## src/rtl/ram_arbiter.sv

```systemverilog
// Two-port fixed-priority RAM arbiter with bounded starvation for port 1.
// Optional statistics counters are enabled by defining RAM_ARB_STATS_EN.
module ram_arbiter #(
  parameter int unsigned WIDTH   = 32,
  parameter int unsigned MAXWAIT = 4
) (
  input  logic             clock,
  input  logic             nreset,
  input  logic             m0_req,
  input  logic             m0_we,
  input  logic [WIDTH-1:0] m0_addr,
  input  logic [WIDTH-1:0] m0_wdata,
  output logic             m0_gnt,
  output logic             m0_rvalid,
  output logic [WIDTH-1:0] m0_rdata,
  input  logic             m1_req,
  input  logic             m1_we,
  input  logic [WIDTH-1:0] m1_addr,
  input  logic [WIDTH-1:0] m1_wdata,
  output logic             m1_gnt,
  output logic             m1_rvalid,
  output logic [WIDTH-1:0] m1_rdata,
  output logic [WIDTH-1:0] ram_address,
  output logic [WIDTH-1:0] ram_wdata,
  output logic             ram_enw,
  input  logic [WIDTH-1:0] ram_rdata
`ifdef RAM_ARB_STATS_EN
  ,
  input  logic             stat_clear,
  output logic [31:0]      stat_gnt0,
  output logic [31:0]      stat_gnt1,
  output logic [31:0]      stat_conflict
`endif
);

  localparam logic [7:0] MAXW = 8'(MAXWAIT);

  typedef enum logic [1:0] {ST_IDLE, ST_P0, ST_P1, ST_P1_FORCED} arb_state_e;

  arb_state_e       state;
  logic [7:0]       wait1_q, wait1_d;
  logic             m0_rvalid_q, m0_rvalid_d;
  logic             m1_rvalid_q, m1_rvalid_d;
  logic [WIDTH-1:0] m0_rdata_q, m0_rdata_d;
  logic [WIDTH-1:0] m1_rdata_q, m1_rdata_d;

  // The state is purely per-cycle; no ownership is carried between cycles.
  always_comb begin
    state = ST_IDLE;
    if (m1_req && (wait1_q == MAXW)) state = ST_P1_FORCED;
    else if (m0_req)                 state = ST_P0;
    else if (m1_req)                 state = ST_P1;
  end

  always_comb begin
    m0_gnt      = (state == ST_P0);
    m1_gnt      = (state == ST_P1) || (state == ST_P1_FORCED);
    ram_address = m0_addr;
    ram_wdata   = m0_wdata;
    ram_enw     = 1'b0;
    if (m1_gnt) begin
      ram_address = m1_addr;
      ram_wdata   = m1_wdata;
      ram_enw     = m1_we;
    end else if (m0_gnt) begin
      ram_enw = m0_we;
    end
  end

  always_comb begin
    wait1_d = wait1_q;
    if (!m1_req || m1_gnt)   wait1_d = '0;
    else if (wait1_q != MAXW) wait1_d = wait1_q + 8'd1;

    m0_rvalid_d = m0_gnt && !m0_we;
    m1_rvalid_d = m1_gnt && !m1_we;
    m0_rdata_d  = m0_rvalid_d ? ram_rdata : m0_rdata_q;
    m1_rdata_d  = m1_rvalid_d ? ram_rdata : m1_rdata_q;
  end

  always_ff @(posedge clock or negedge nreset) begin
    if (!nreset) begin
      wait1_q     <= '0;
      m0_rvalid_q <= 1'b0;
      m1_rvalid_q <= 1'b0;
      m0_rdata_q  <= '0;
      m1_rdata_q  <= '0;
    end else begin
      wait1_q     <= wait1_d;
      m0_rvalid_q <= m0_rvalid_d;
      m1_rvalid_q <= m1_rvalid_d;
      m0_rdata_q  <= m0_rdata_d;
      m1_rdata_q  <= m1_rdata_d;
    end
  end

  assign m0_rvalid = m0_rvalid_q;
  assign m1_rvalid = m1_rvalid_q;
  assign m0_rdata  = m0_rdata_q;
  assign m1_rdata  = m1_rdata_q;

`ifdef RAM_ARB_STATS_EN
  logic [31:0] stat_gnt0_q, stat_gnt0_d;
  logic [31:0] stat_gnt1_q, stat_gnt1_d;
  logic [31:0] stat_conflict_q, stat_conflict_d;

  // Saturating counters; clear wins over a same-cycle increment.
  always_comb begin
    stat_gnt0_d     = stat_gnt0_q;
    stat_gnt1_d     = stat_gnt1_q;
    stat_conflict_d = stat_conflict_q;
    if (stat_clear) begin
      stat_gnt0_d     = '0;
      stat_gnt1_d     = '0;
      stat_conflict_d = '0;
    end else begin
      if (m0_gnt && (stat_gnt0_q != '1))             stat_gnt0_d     = stat_gnt0_q + 32'd1;
      if (m1_gnt && (stat_gnt1_q != '1))             stat_gnt1_d     = stat_gnt1_q + 32'd1;
      if (m0_req && m1_req && (stat_conflict_q != '1)) stat_conflict_d = stat_conflict_q + 32'd1;
    end
  end

  always_ff @(posedge clock or negedge nreset) begin
    if (!nreset) begin
      stat_gnt0_q     <= '0;
      stat_gnt1_q     <= '0;
      stat_conflict_q <= '0;
    end else begin
      stat_gnt0_q     <= stat_gnt0_d;
      stat_gnt1_q     <= stat_gnt1_d;
      stat_conflict_q <= stat_conflict_d;
    end
  end

  assign stat_gnt0     = stat_gnt0_q;
  assign stat_gnt1     = stat_gnt1_q;
  assign stat_conflict = stat_conflict_q;
`endif

endmodule

```

## config.mk

```make
export PLATFORM = asap7
export DESIGN_NAME = ram_arbiter
export DESIGN_NICKNAME = d
export VERILOG_FILES = /design/src/rtl/ram_arbiter.sv
export SDC_FILE = /design/constraint.sdc
export NUM_CORES = 1
export LEC_CHECK = 0
export ABC_AREA = 1
export BUFFER_PORTS_ARGS = -buffer_cell BUFx2_ASAP7_75t_R
export CELL_PAD_IN_SITES_DETAIL_PLACEMENT = 1
export CELL_PAD_IN_SITES_GLOBAL_PLACEMENT = 2
export CORE_MARGIN = 1
export CORE_UTILIZATION = 30
export CORNER = WC
export CTS_CLUSTER_SIZE = 12
export DETAILED_ROUTE_END_ITERATION = 10
export HOLD_SLACK_MARGIN = 5.0
export PLACE_DENSITY_LB_ADDON = 0.1
export SLEW_MARGIN = 10
export SYNTH_ARGS = -nofsm -noshare
export SYNTH_HDL_FRONTEND = slang
export SYNTH_SLANG_ARGS = --single-unit
```

## constraint.sdc

```tcl
# times in ps, capacitances in fF
create_clock -name clock -period 630 [get_ports clock]
set_input_delay 126 -clock clock [delete_from_list [all_inputs] [get_ports clock]]
set_output_delay 126 -clock clock [all_outputs]
set_load 1 [all_outputs]
```

== Yosys cells after proc, flatten, opt, wreduce, memory -nomap -nowiden ==
Index checks and enable logic that the tools add are counted.
Widths: inputs -> output; s select.

* Bits in registers: 74
* Input port bits: 166
* Output and inout bits: 133
* Logic and storage cells: 29

* Add/sub/neg operators: 1
* Equality and inequality tests: 5
* Muxes and demuxes: 9
* Reductions and logical operators: 9

{| class="wikitable"
|+ Operator list
! cell !! number
|-
| $mux 32 || 2
|-
| $mux 8 || 2
|-
| $add 8x1->8 const B || 1
|-
| $eq 8x3->1 const B || 1
|-
| $ne 8x3->1 const B || 1
|-
| $mux 2 || 3
|-
| $eq 2x2->1 const B || 2
|-
| $logic_and 1x1->1 || 3
|-
| $logic_not 1->1 || 3
|-
| $eq 2x1->1 const B || 1
|-
| $logic_or 1x1->1 || 2
|-
| $mux 1 || 2
|-
| $reduce_bool 2->1 || 1
|}

== Logic depth before layout (Yosys ltp) ==
Gate-level depths: netlist of the first run.

* Depth after elaboration: 7
* Depth in mapped cells: 7

== Worst setup path after synthesis of the first run ==
No wires, ideal clock.

* Kind: reg2out
* Start: reg wait1_q[6]
* End: out ram_address[0]
* Data arrival time: 350.8 ps
* Data required time: 504.0 ps
* Setup slack: 153.2 ps
* Stages on the path, launching flop included: 7
* Cells stage by stage: DFFASRHQNx1 > NAND2x1 > NOR3x1 > AOI21x1 > BUFx2 > BUFx2 > OAI21x1

* Longest elaborated chain between the ends: 6

{| class="wikitable"
|+ RTL lines
! what !! RTL line !! source
|-
| start, declared || 41 || <nowiki>logic [7:0] wait1_q, wait1_d;</nowiki>
|-
| start signal, assigned || 89 || <nowiki>wait1_q <= wait1_d;</nowiki>
|-
| $eq 8x3->1 (*) || 50 || <nowiki>if (m1_req && (wait1_q == MAXW)) state = ST_P1_FORCED;</nowiki>
|-
| $logic_and 1x1->1 (*) || 50 ||
|-
| $mux 2 (*) || 50 ||
|-
| $eq 2x2->1 || 57 || <nowiki>m1_gnt = (state == ST_P1) || (state == ST_P1_FORCED);</nowiki>
|-
| $logic_or 1x1->1 (*) || 57 ||
|-
| $mux 32 (*) || 61 || <nowiki>if (m1_gnt) begin</nowiki>
|-
| end, declared || 23 || <nowiki>output logic [WIDTH-1:0] ram_address,</nowiki>
|}

Every way passes the cells marked *; elsewhere a longest branch is shown, timed or not.

== Worst setup path in the final report of the first run ==
* Start: reg wait1_q[3]
* End: out ram_address[11]

Same word-level chain as after synthesis.

==> impl_metrics.yaml, run 1 <==
placement:
  pre_cts_ws_ps: 56.4
  dp_hpwl_um: 1880
  dpl_cell_area_sq_um: 103
  numPortBuffers: 298
  dp.cells: 1081
  gp_congestion: 0.537
die:
  die_area_sq_um: 322
  die_y_um: 17.9
  ioPinCount: 299
  coreArea_sq_um: 249
  start_util_pct: 30.6
  row_count: 58
  die_x_um: 17.9
critical_path:
  startpoint_type: "flop"
  critPathMaxStageDelay_ps: 115
  path_buf_inv: 3
  worstPathArrival_ps: 479
  cp-end-kind: "output port"
  cp.required_ps: 504
  critPathSlowestCell: "DFFASRHQNx1"
  crit_type: "flop to output port"
  crit_fanout: 15
  cp_top_family: "buffers and inverters"
  path_cells: "AND3x4 > AOI21x1 > BUFx6f > BUFx6f > NAND2x1 > OAI21x1 > BUFx2"
  cpMostUsedCell: "BUFx6f"
timing:
  whs_ps: 49.8
  setup-tns-final_ps: 0
  layout_setup_ws_ps: 24.6
  fin_crit_ps: 605
  tightest_slew_ps: 238
  slew_headroom_pct: 25.5
  fin_crit_sh_pct: 96.1
  finalSetupViolCount: 0
  hold_violations: 0
  drv_slew: 0
  fin_worst_skew_ps: 4.69
  fmax_mhz: 1650
layout:
  fill_cells: 1800
  stdcell_count: 1114
  fin_nets: 1161
  final_core_util_pct: 42.5
  stdcell_area_sq_um: 106
  n_antenna_cell: 0
  syn_to_final_growth_pct: 38.7
  drive_gt1_share_pct: 36.1
yosys:
  yosys_warnings: 1
  yosysMostFrequentCell: "INVx1"
  netlist_area_sq_um: 76.2
  yosys.area.top_type_share_pct: 36.8
  ys_types: 23
  synthCells: 615
  seq_area_frac_synth_pct: 36.8
  yosys_most_used_dff: "DFFASRHQNx1"
  ys_ff_latch: 74
  async_flop_share_pct: 100
  synth_top_area_cell: "DFFASRHQNx1"
  synth.area.top_cells: "DFFASRHQNx1 37%, OAI21x1 25%, NAND2x1 12%"
  avgSynthCellArea_sq_um: 0.124
  synth_common_cells: "172 x INVx1, 163 x OAI21x1, 104 x NAND2x1"
clock_network:
  path_clk_slew_ps: 39
  cts_sinks: 74
  cts_tree: "done"
  clockBufferDepth: 2
  root_buffer: "BUFx4"
  clk_latency_ps: 92
  postCtsHoldBufs: 0
  htree_levels: 3
  cts_buffers: 9
routing:
  drt-total-wl_um: 2340
  dr.pass1.iters: 2
  post_drt_wl_per_cell_um: 2.10
  ant_nets: 0
  drc_errors: 0
  vias_per_cell: 5.83
  via_count: 6491
  drt-initial-drc-count: 81
  drt-m2-wl_um: 950
  wl_m4_um: 326
  m3WireLength_um: 978
grt:
  grt_pass1_wl_um: 3480
  gr-usage-m3_pct: 15.1
  m4_usage_pct: 4.16
  grtUsagem2_pct: 21.4
  grt_use_total_pct: 8.70
  top_usage_layer: "M2"
  grt_pass1_vias: 6051
  grt_start_max_net_pins: 40
  grt-ovfl-total: 0
power:
  switching_share_pct: 38.9
  switching_power_mw: 0.116
  power_density_nw_per_um2: 2810
  p_int_mw: 0.181
  leakage_nw: 945
  power_frac_comb_pct: 42.8
  total_power_mw: 0.297
  peakVddDrop_v: 0.00102
  p_clk_share_pct: 21.2
  power_frac_seq_pct: 36.0
run:
  cap_viol_max_count: 0
min_path:
  min_path_type: "primary input to async pin"
status:
  status: "completed"
==> per-layer routing <==
layer  vias up  share of wire (%)
M7           -                  0
M1        2525                  -
M2        3462                 41
M6           0                  0
M3         395                 42
M4         109                 14
M5           0                3.5
==> kinds of logic after synthesis <==
logic type	share of synthesized area (%)
flops	36.8
other cells	0.0574
simple gates	21.3
xor+xnor	1.05
buf+inv	15.2
compound gates	25.6
==> power by group through the flow <==
stage,Sequential [mW],Clock [mW],Combinational [mW]
final,0.107,0.0630,0.127
after global routing,0.108,0.0681,0.136
after CTS,0.107,0.0648,0.128
after detailed placement,0.110,0,0.127
after global placement,0.109,0,0.127
after floorplan,0.109,0,0.0757
==> path summary, 6_finish.rpt <==
kind	start	end	slack [ps]	cells after the start
worst max-delay path	wait1_q[3]	ram_address[11]	25	7
worst min-delay path	nreset	m0_rdata[26]	50	1
worst max register to register	wait1_q[3]	m1_rdata[16]	126	7
worst min register to register	m1_rdata[0]	m1_rdata[0]	95	3
max in group asynchronous	nreset	m0_rdata[2]	422	2
min in group clock	ram_rdata[18]	m1_rdata[18]	57	3
==> area by class of cell <==
class / count / area, sq um / area share (%)
multi-input combinational: 327 / 36.5 / 34.6
inverter: 174 / 7.70 / 7.28
clock inverter: 5 / 0.394 / 0.373
clock buffer: 9 / 0.919 / 0.869
timing repair buffer: 335 / 25.5 / 24.1
sequential: 74 / 28.1 / 26.5
tie: 74 / 3.24 / 3.06
tap: 116 / 3.38 / 3.20
==> registers in the layout, indices dropped and copies added, names as in the netlist <==
signal and flops:
m0_rdata 32, m0_rvalid 1, m1_rdata 32, m1_rvalid 1
wait1_q 8
==> placed cells by master, fill, tap and decap left out <==
master | Yosys | layout
AND2x2 | 1 | 1
AND3x1 | 2 | 2
AND3x4 | 1 | 1
AND4x1 | 1 | 1
AOI21x1 | 3 | 3
BUFx12f | 3 | 2
BUFx2 | 17 | 320
BUFx3 | 15 | 5
BUFx4 | 0 | 9
BUFx6f | 3 | 8
DFFASRHQNx1 | 74 | 74
INVx1 | 172 | 171
INVx3 | 2 | 6
INVx4 | 0 | 2
NAND2x1 | 104 | 104
NAND2x2 | 1 | 1
NAND3x1 | 33 | 33
NOR2x1 | 11 | 11
NOR3x1 | 1 | 1
OAI21x1 | 163 | 163
OAI22x1 | 1 | 1
TIEHIx1 | 1 | 74
XNOR2x2 | 1 | 1
XOR2x2 | 4 | 4
==> repair_timing <==
item                                    CTS  global route
cloned                                    0             1
endpoints found under the setup margin   62            61
pin swaps                                 0             4
setup buffers                             5            13
gates resized for setup                   0            10
Power figures use the tool's default switching activity.
==> run 2, diff against run 1 <==
ABC_AREA = default   (was 1)
CORE_UTILIZATION = 31   (was 30)
==> run 2 against run 1 <==
Net effect: via count is 25% higher; maximum frequency fell by 2.5%; hold slack improved by 0.42 ps; synthesized area increased by 5.4%; cell area shrank 0.47%; setup slack lost 15 ps; core utilization is 1.3 points lower; routed wire length up 31%; clock power is 13% higher; first-iteration DRC count rose to 2.8 times the previous value; critical endpoint is now ram_wdata[19]; largest cell class unchanged.
==> impl_metrics.yaml, run 2 <==
die:
  start_util_pct: 31.4
  die_area_sq_um: 327
  coreArea_sq_um: 255
  ioPinCount: 299
  die_x_um: 18.1
  row_count: 59
  die_y_um: 18.1
run:
  cap_viol_max_count: 0
power:
  power_density_nw_per_um2: 2940
  leakage_nw: 1080
  switching_power_mw: 0.107
  peakVddDrop_v: 0.00128
  p_clk_share_pct: 23.0
  switching_share_pct: 34.4
  p_int_mw: 0.202
  power_frac_seq_pct: 35.6
  total_power_mw: 0.310
  power_frac_comb_pct: 41.4
yosys:
  synth_top_area_cell: "DFFASRHQNx1"
  ys_ff_latch: 74
  yosys_warnings: 1
  synthCells: 650
  synth.area.top_cells: "DFFASRHQNx1 35%, OA211x2 9.3%, AO21x1 9.2%"
  async_flop_share_pct: 100
  synth_common_cells: "86 x BUFx2, 84 x AO21x1, 74 x DFFASRHQNx1"
  avgSynthCellArea_sq_um: 0.124
  seq_area_frac_synth_pct: 34.9
  yosys_most_used_dff: "DFFASRHQNx1"
  synthAdderAreaFrac_pct: 0
  synth_comb_area_leader: "compound AO/OA/AOI/OAI gates"
  yosysMostFrequentCell: "BUFx2"
  synth-compound-area-share_pct: 29.5
  synthXorXnorAreaFrac_pct: 0.599
  yosys.area.top_type_share_pct: 34.9
  yosys.area_share.simple_pct: 19.8
  ys_types: 30
  netlist_area_sq_um: 80.3
timing:
  hold_violations: 0
  fin_crit_sh_pct: 98.5
  fin_worst_skew_ps: 6.98
  finalSetupViolCount: 0
  fin_crit_ps: 621
  whs_ps: 50.3
  setup-tns-final_ps: 0
  fmax_mhz: 1610
  slew_headroom_pct: 3.80
  tightest_slew_ps: 308
  drv_slew: 0
  rsz0062_at_grt: "yes"
  layout_setup_ws_ps: 9.14
layout:
  fin_nets: 1123
  drive_gt1_share_pct: 49.4
  final_core_util_pct: 41.2
  stdcell_area_sq_um: 105
  most-common-layout-cells: "311 x BUFx2, 84 x AO21x1, 74 x DFFASRHQNx1, 74 x TIEHIx1, 68 x INVx1"
  final_common_cell: "BUFx2"
  n_antenna_cell: 0
  stdcell_count: 1079
  fill_cells: 1788
  syn_to_final_growth_pct: 31.0
grt:
  grt-ovfl-total: 0
  grt_start_max_net_pins: 106
  grt_pass1_wl_um: 4470
  grt_pass1_vias: 7728
  grt_use_total_pct: 10.8
clock_network:
  clk_latency_ps: 93
  cts_buffers: 9
  htree_levels: 3
  cts_tree: "done"
  path_clk_slew_ps: 39
  root_buffer: "BUFx4"
  cts_sinks: 74
  clockBufferDepth: 2
placement:
  pre_cts_ws_ps: 55.1
  dp.cells: 1051
  numPortBuffers: 298
  dpl_cell_area_sq_um: 102
  dp_hpwl_um: 2220
  gp_congestion: 0.557
critical_path:
  crit_start: "wait1_q[1]"
  startpoint_type: "flop"
  cp-end-kind: "output port"
  crit_fanout: 17
  timing.rr.start: "wait1_q[1]"
  worstPathArrival_ps: 495
  crit_type: "flop to output port"
  cp.required_ps: 504
routing:
  via_count: 8116
  post_drt_wl_per_cell_um: 2.83
  drc_errors: 0
  vias_per_cell: 7.52
  drt-initial-drc-count: 227
  ant_nets: 0
  dr.pass1.iters: 4
  drt-total-wl_um: 3060
status:
  status: "completed"
min_path:
  min_path_type: "primary input to async pin"
-- run 2: cell count changes after synthesis, sizes merged, moves of 33 or more --
cell,change
NAND2,-97
OAI21,-161
INV,-102
OR3,+34
AND4,+33
AO21,+96
OR4,+67
BUF,+71
OA211,+64
-- run 2: critical path, cell delays in order, from the launching register on --
cell and delay, ps:
DFFASRHQNx1 106, BUFx3 40, NAND2x1 13, OR4x1 66
OA21x2 58, BUFx6f 45, AO21x2 40, BUFx2 31
-- run 2: cell type report --
type / instances / area (sq um) / share of cell area (%)
Timing Repair Buffer: 333 / 25.3 / 24.1
Tap cell: 118 / 3.44 / 3.27
Clock buffer: 10 / 1.12 / 1.07
Inverter: 72 / 3.30 / 3.13
Multi-Input combinational cell: 393 / 40.1 / 38.1
Sequential cell: 74 / 28.1 / 26.7
Clock inverter: 5 / 0.656 / 0.624
Tie cell: 74 / 3.24 / 3.08
-- run 2: power by group through the flow --
stage	sequential [mW]	clock (mW)	combinational (mW)
6_report	0.110	0.0713	0.128
5_1_grt	0.111	0.0753	0.135
4_1_cts	0.110	0.0726	0.128
3_5_place_dp	0.113	0	0.127
3_3_place_gp	0.113	0	0.126
2_1_floorplan	0.112	0	0.0854
-- run 2: cells by family after synthesis --
logic type                after synthesis
xor gates and xnor gates                3
other                                   1
DFF                                    74
and+or+nand+nor                       162
AOI/OAI and AO/OA                     228
buffers and inverters                 182
-- run 2: per-layer routing --
layer  vias up  global-route usage (%)  routed length (um)
M6           0                       0                   0
M5           0                    3.05                 143
M3         542                    22.1                1450
M2        4511                    23.7                1150
M1        2915                       -                   -
M4         148                    4.00                 313
M7           -                       0                   0
-- run 2: path summary, 6_finish.rpt --
| check | cells after the start | to | slack, ps |
|---|---|---|---|
| hold / removal | 1 | m0_rdata[8] | 50 |
| min in group clock | 2 | m1_rdata[17] | 62 |
| max in group asynchronous | 2 | m1_rdata[13] | 404 |
| setup reg to reg | 8 | m1_rdata[28] | 127 |
| setup / recovery | 7 | ram_wdata[19] | 9 |
| hold reg to reg | 3 | m1_rdata[10] | 122 |
-- run 2: timing repair --
action,in CTS,in global routing
endpoints found under the setup margin,66,66
setup buffers,8,4
gates cloned,0,1
gates resized for setup,4,21
hold buffers,0,0
pin swaps,0,3
==> run 3, diff against run 2 <==
BUFFER_PORTS_ARGS = default   (was -buffer_cell BUFx2_ASAP7_75t_R)
CORE_UTILIZATION = 35   (was 31)
DONT_BUFFER_PORTS = 1   (was default)
==> run 3 against run 2 <==
Net effect: register-to-register slack improved by 3 ps; sequential share of layout area is 7.7 points higher; first-iteration DRC count is 35% lower; die area shrank 10%; core utilization shrank 4.8 points; clock-buffer cell count up 1; via count fell by 16%; hold slack lost 19 ps; sequential power barely moved; critical endpoint is now ram_wdata[9]; largest cell class unchanged.
==> impl_metrics.yaml, run 3 (synthesized netlist as in run 2, its figures left out) <==
die:
  die_y_um: 17.1
  die_area_sq_um: 294
  die_x_um: 17.1
  coreArea_sq_um: 225
  row_count: 55
  ioPinCount: 299
  start_util_pct: 35.8
status:
  status: "completed"
routing:
  drc_errors: 0
  drt-initial-drc-count: 148
  ant_nets: 0
  dr.pass1.iters: 4
  drt-total-wl_um: 2620
  drt-m2-wl_um: 974
  via_count: 6856
  wl_m4_um: 310
  post_drt_wl_per_cell_um: 3.43
  m3WireLength_um: 1190
  vias_per_cell: 8.97
placement:
  numPortBuffers: 0
  gp_congestion: 0.550
  dpl_cell_area_sq_um: 79.0
  dp_hpwl_um: 1780
critical_path:
  worstPathArrival_ps: 484
  rr_worst_depth: 5
  r2r_setup_slack_ps: 129
  crit_start: "wait1_q[2]"
  r2r-end: "m0_rdata[5]"
  critPathSlowestCell: "DFFASRHQNx1"
  timing.rr.start: "wait1_q[5]"
  path_cells: "INVx1 > AND4x1 > BUFx6f > OA211x2 > AO21x1"
  critPathMaxStageDelay_ps: 124
  crit_type: "flop to output port"
  cp.required_ps: 504
  startpoint_type: "flop"
  cp-end-kind: "output port"
  crit_fanout: 56
timing:
  rsz0062_at_grt: "no"
  drv_slew: 0
  hold_violations: 0
  fmax_mhz: 1640
  slew_headroom_pct: 21.2
  finalSetupViolCount: 0
  fin_crit_sh_pct: 96.8
  tightest_slew_ps: 252
  fin_worst_skew_ps: 5.58
  fin_crit_ps: 610
  setup-tns-final_ps: 0
clock_network:
  htree_levels: 3
  cts_tree: "done"
  path_clk_slew_ps: 43
  cts_sinks: 74
  clockBufferDepth: 2
  cts_buffers: 9
  clk_latency_ps: 94
  root_buffer: "BUFx4"
min_path:
  hold_start: "ram_rdata[18]"
  whs_endpoint: "m1_rdata[18]"
  whs_path_depth: 1
  min_path_type: "primary input to flop"
power:
  total_power_mw: 0.262
  peakVddDrop_v: 0.000896
  power_density_nw_per_um2: 3210
  leakage_nw: 747
run:
  cap_viol_max_count: 0
layout:
  syn_to_final_growth_pct: 1.76
  most-common-layout-cells: "84 x AO21x1, 74 x DFFASRHQNx1, 74 x TIEHIx1, 68 x INVx1, 67 x OR4x1"
  final_core_util_pct: 36.4
  drive_gt1_share_pct: 25.5
  n_antenna_cell: 0
  final_common_cell: "AO21x1"
  fin_nets: 815
  stdcell_area_sq_um: 81.7
grt:
  grt_start_max_net_pins: 131
  grt_pass1_wl_um: 3780
  grt_pass1_vias: 6057
  grt_use_total_pct: 10.2
  grt-ovfl-total: 0
[run 3: area by class of cell]
type | instances | area (sq um)
flip-flops and latches | 74 | 28.1
fillers | 1377 | 143
clock inverters | 5 | 0.671
tie cells | 74 | 3.24
multi-input cells | 393 | 40.1
repair buffers | 25 | 2.14
clock buffers | 11 | 1.06
inverters | 72 | 3.27
well taps | 110 | 3.21
[run 3: per-layer routing]
layer,GRT usage [%],up-vias,part of all wire (%)
M1,-,2300,-
M2,22.4,3784,37
M3,19.4,600,45
M4,4.64,170,12
M5,3.72,2,5.6
M6,0,0,0
M7,0,-,0
[run 3: how the worst max path moves through the flow]
stage | depth (start not counted) | to
2_1_floorplan | 7 | ram_address[10]
3_3_place_gp | 5 | ram_address[9]
3_5_place_dp | 5 | ram_wdata[1]
4_1_cts | 5 | ram_address[21]
5_1_grt | 5 | ram_wdata[9]
6_report | 5 | ram_wdata[9]
[run 3: worst max-delay path: cells and delay by family (launching register included)]
kind / cells / cell delay [ps]
buf+inv: 2 / 95
flops: 1 / 124
compound gates: 2 / 92
simple gates: 1 / 59
[run 3: power breakdown]
part           total [mW]  internal (mW)  switching, mW
clock network      0.0698         0.0262         0.0436
registers           0.110          0.106        0.00415
logic              0.0818         0.0376         0.0436
[run 3: per-stage QoR]
step | hold slack, ps | worst slack, ps | cells
after floorplan | 97.8 | 125 | 723
after global placement | 101 | 102 | 736
after detailed placement | 100 | 94.2 | 736
after CTS | 28.7 | 1.05 | 759
after global routing | 22.6 | 1.94 | 764
final | 31.0 | 19.9 | 764
[run 3: what timing repair did]
action	4_1_cts	5_1_grt
setup buffers	6	5
setup endpoints to repair	56	56
hold buffers	1	0
endpoints found under the hold margin	74	0
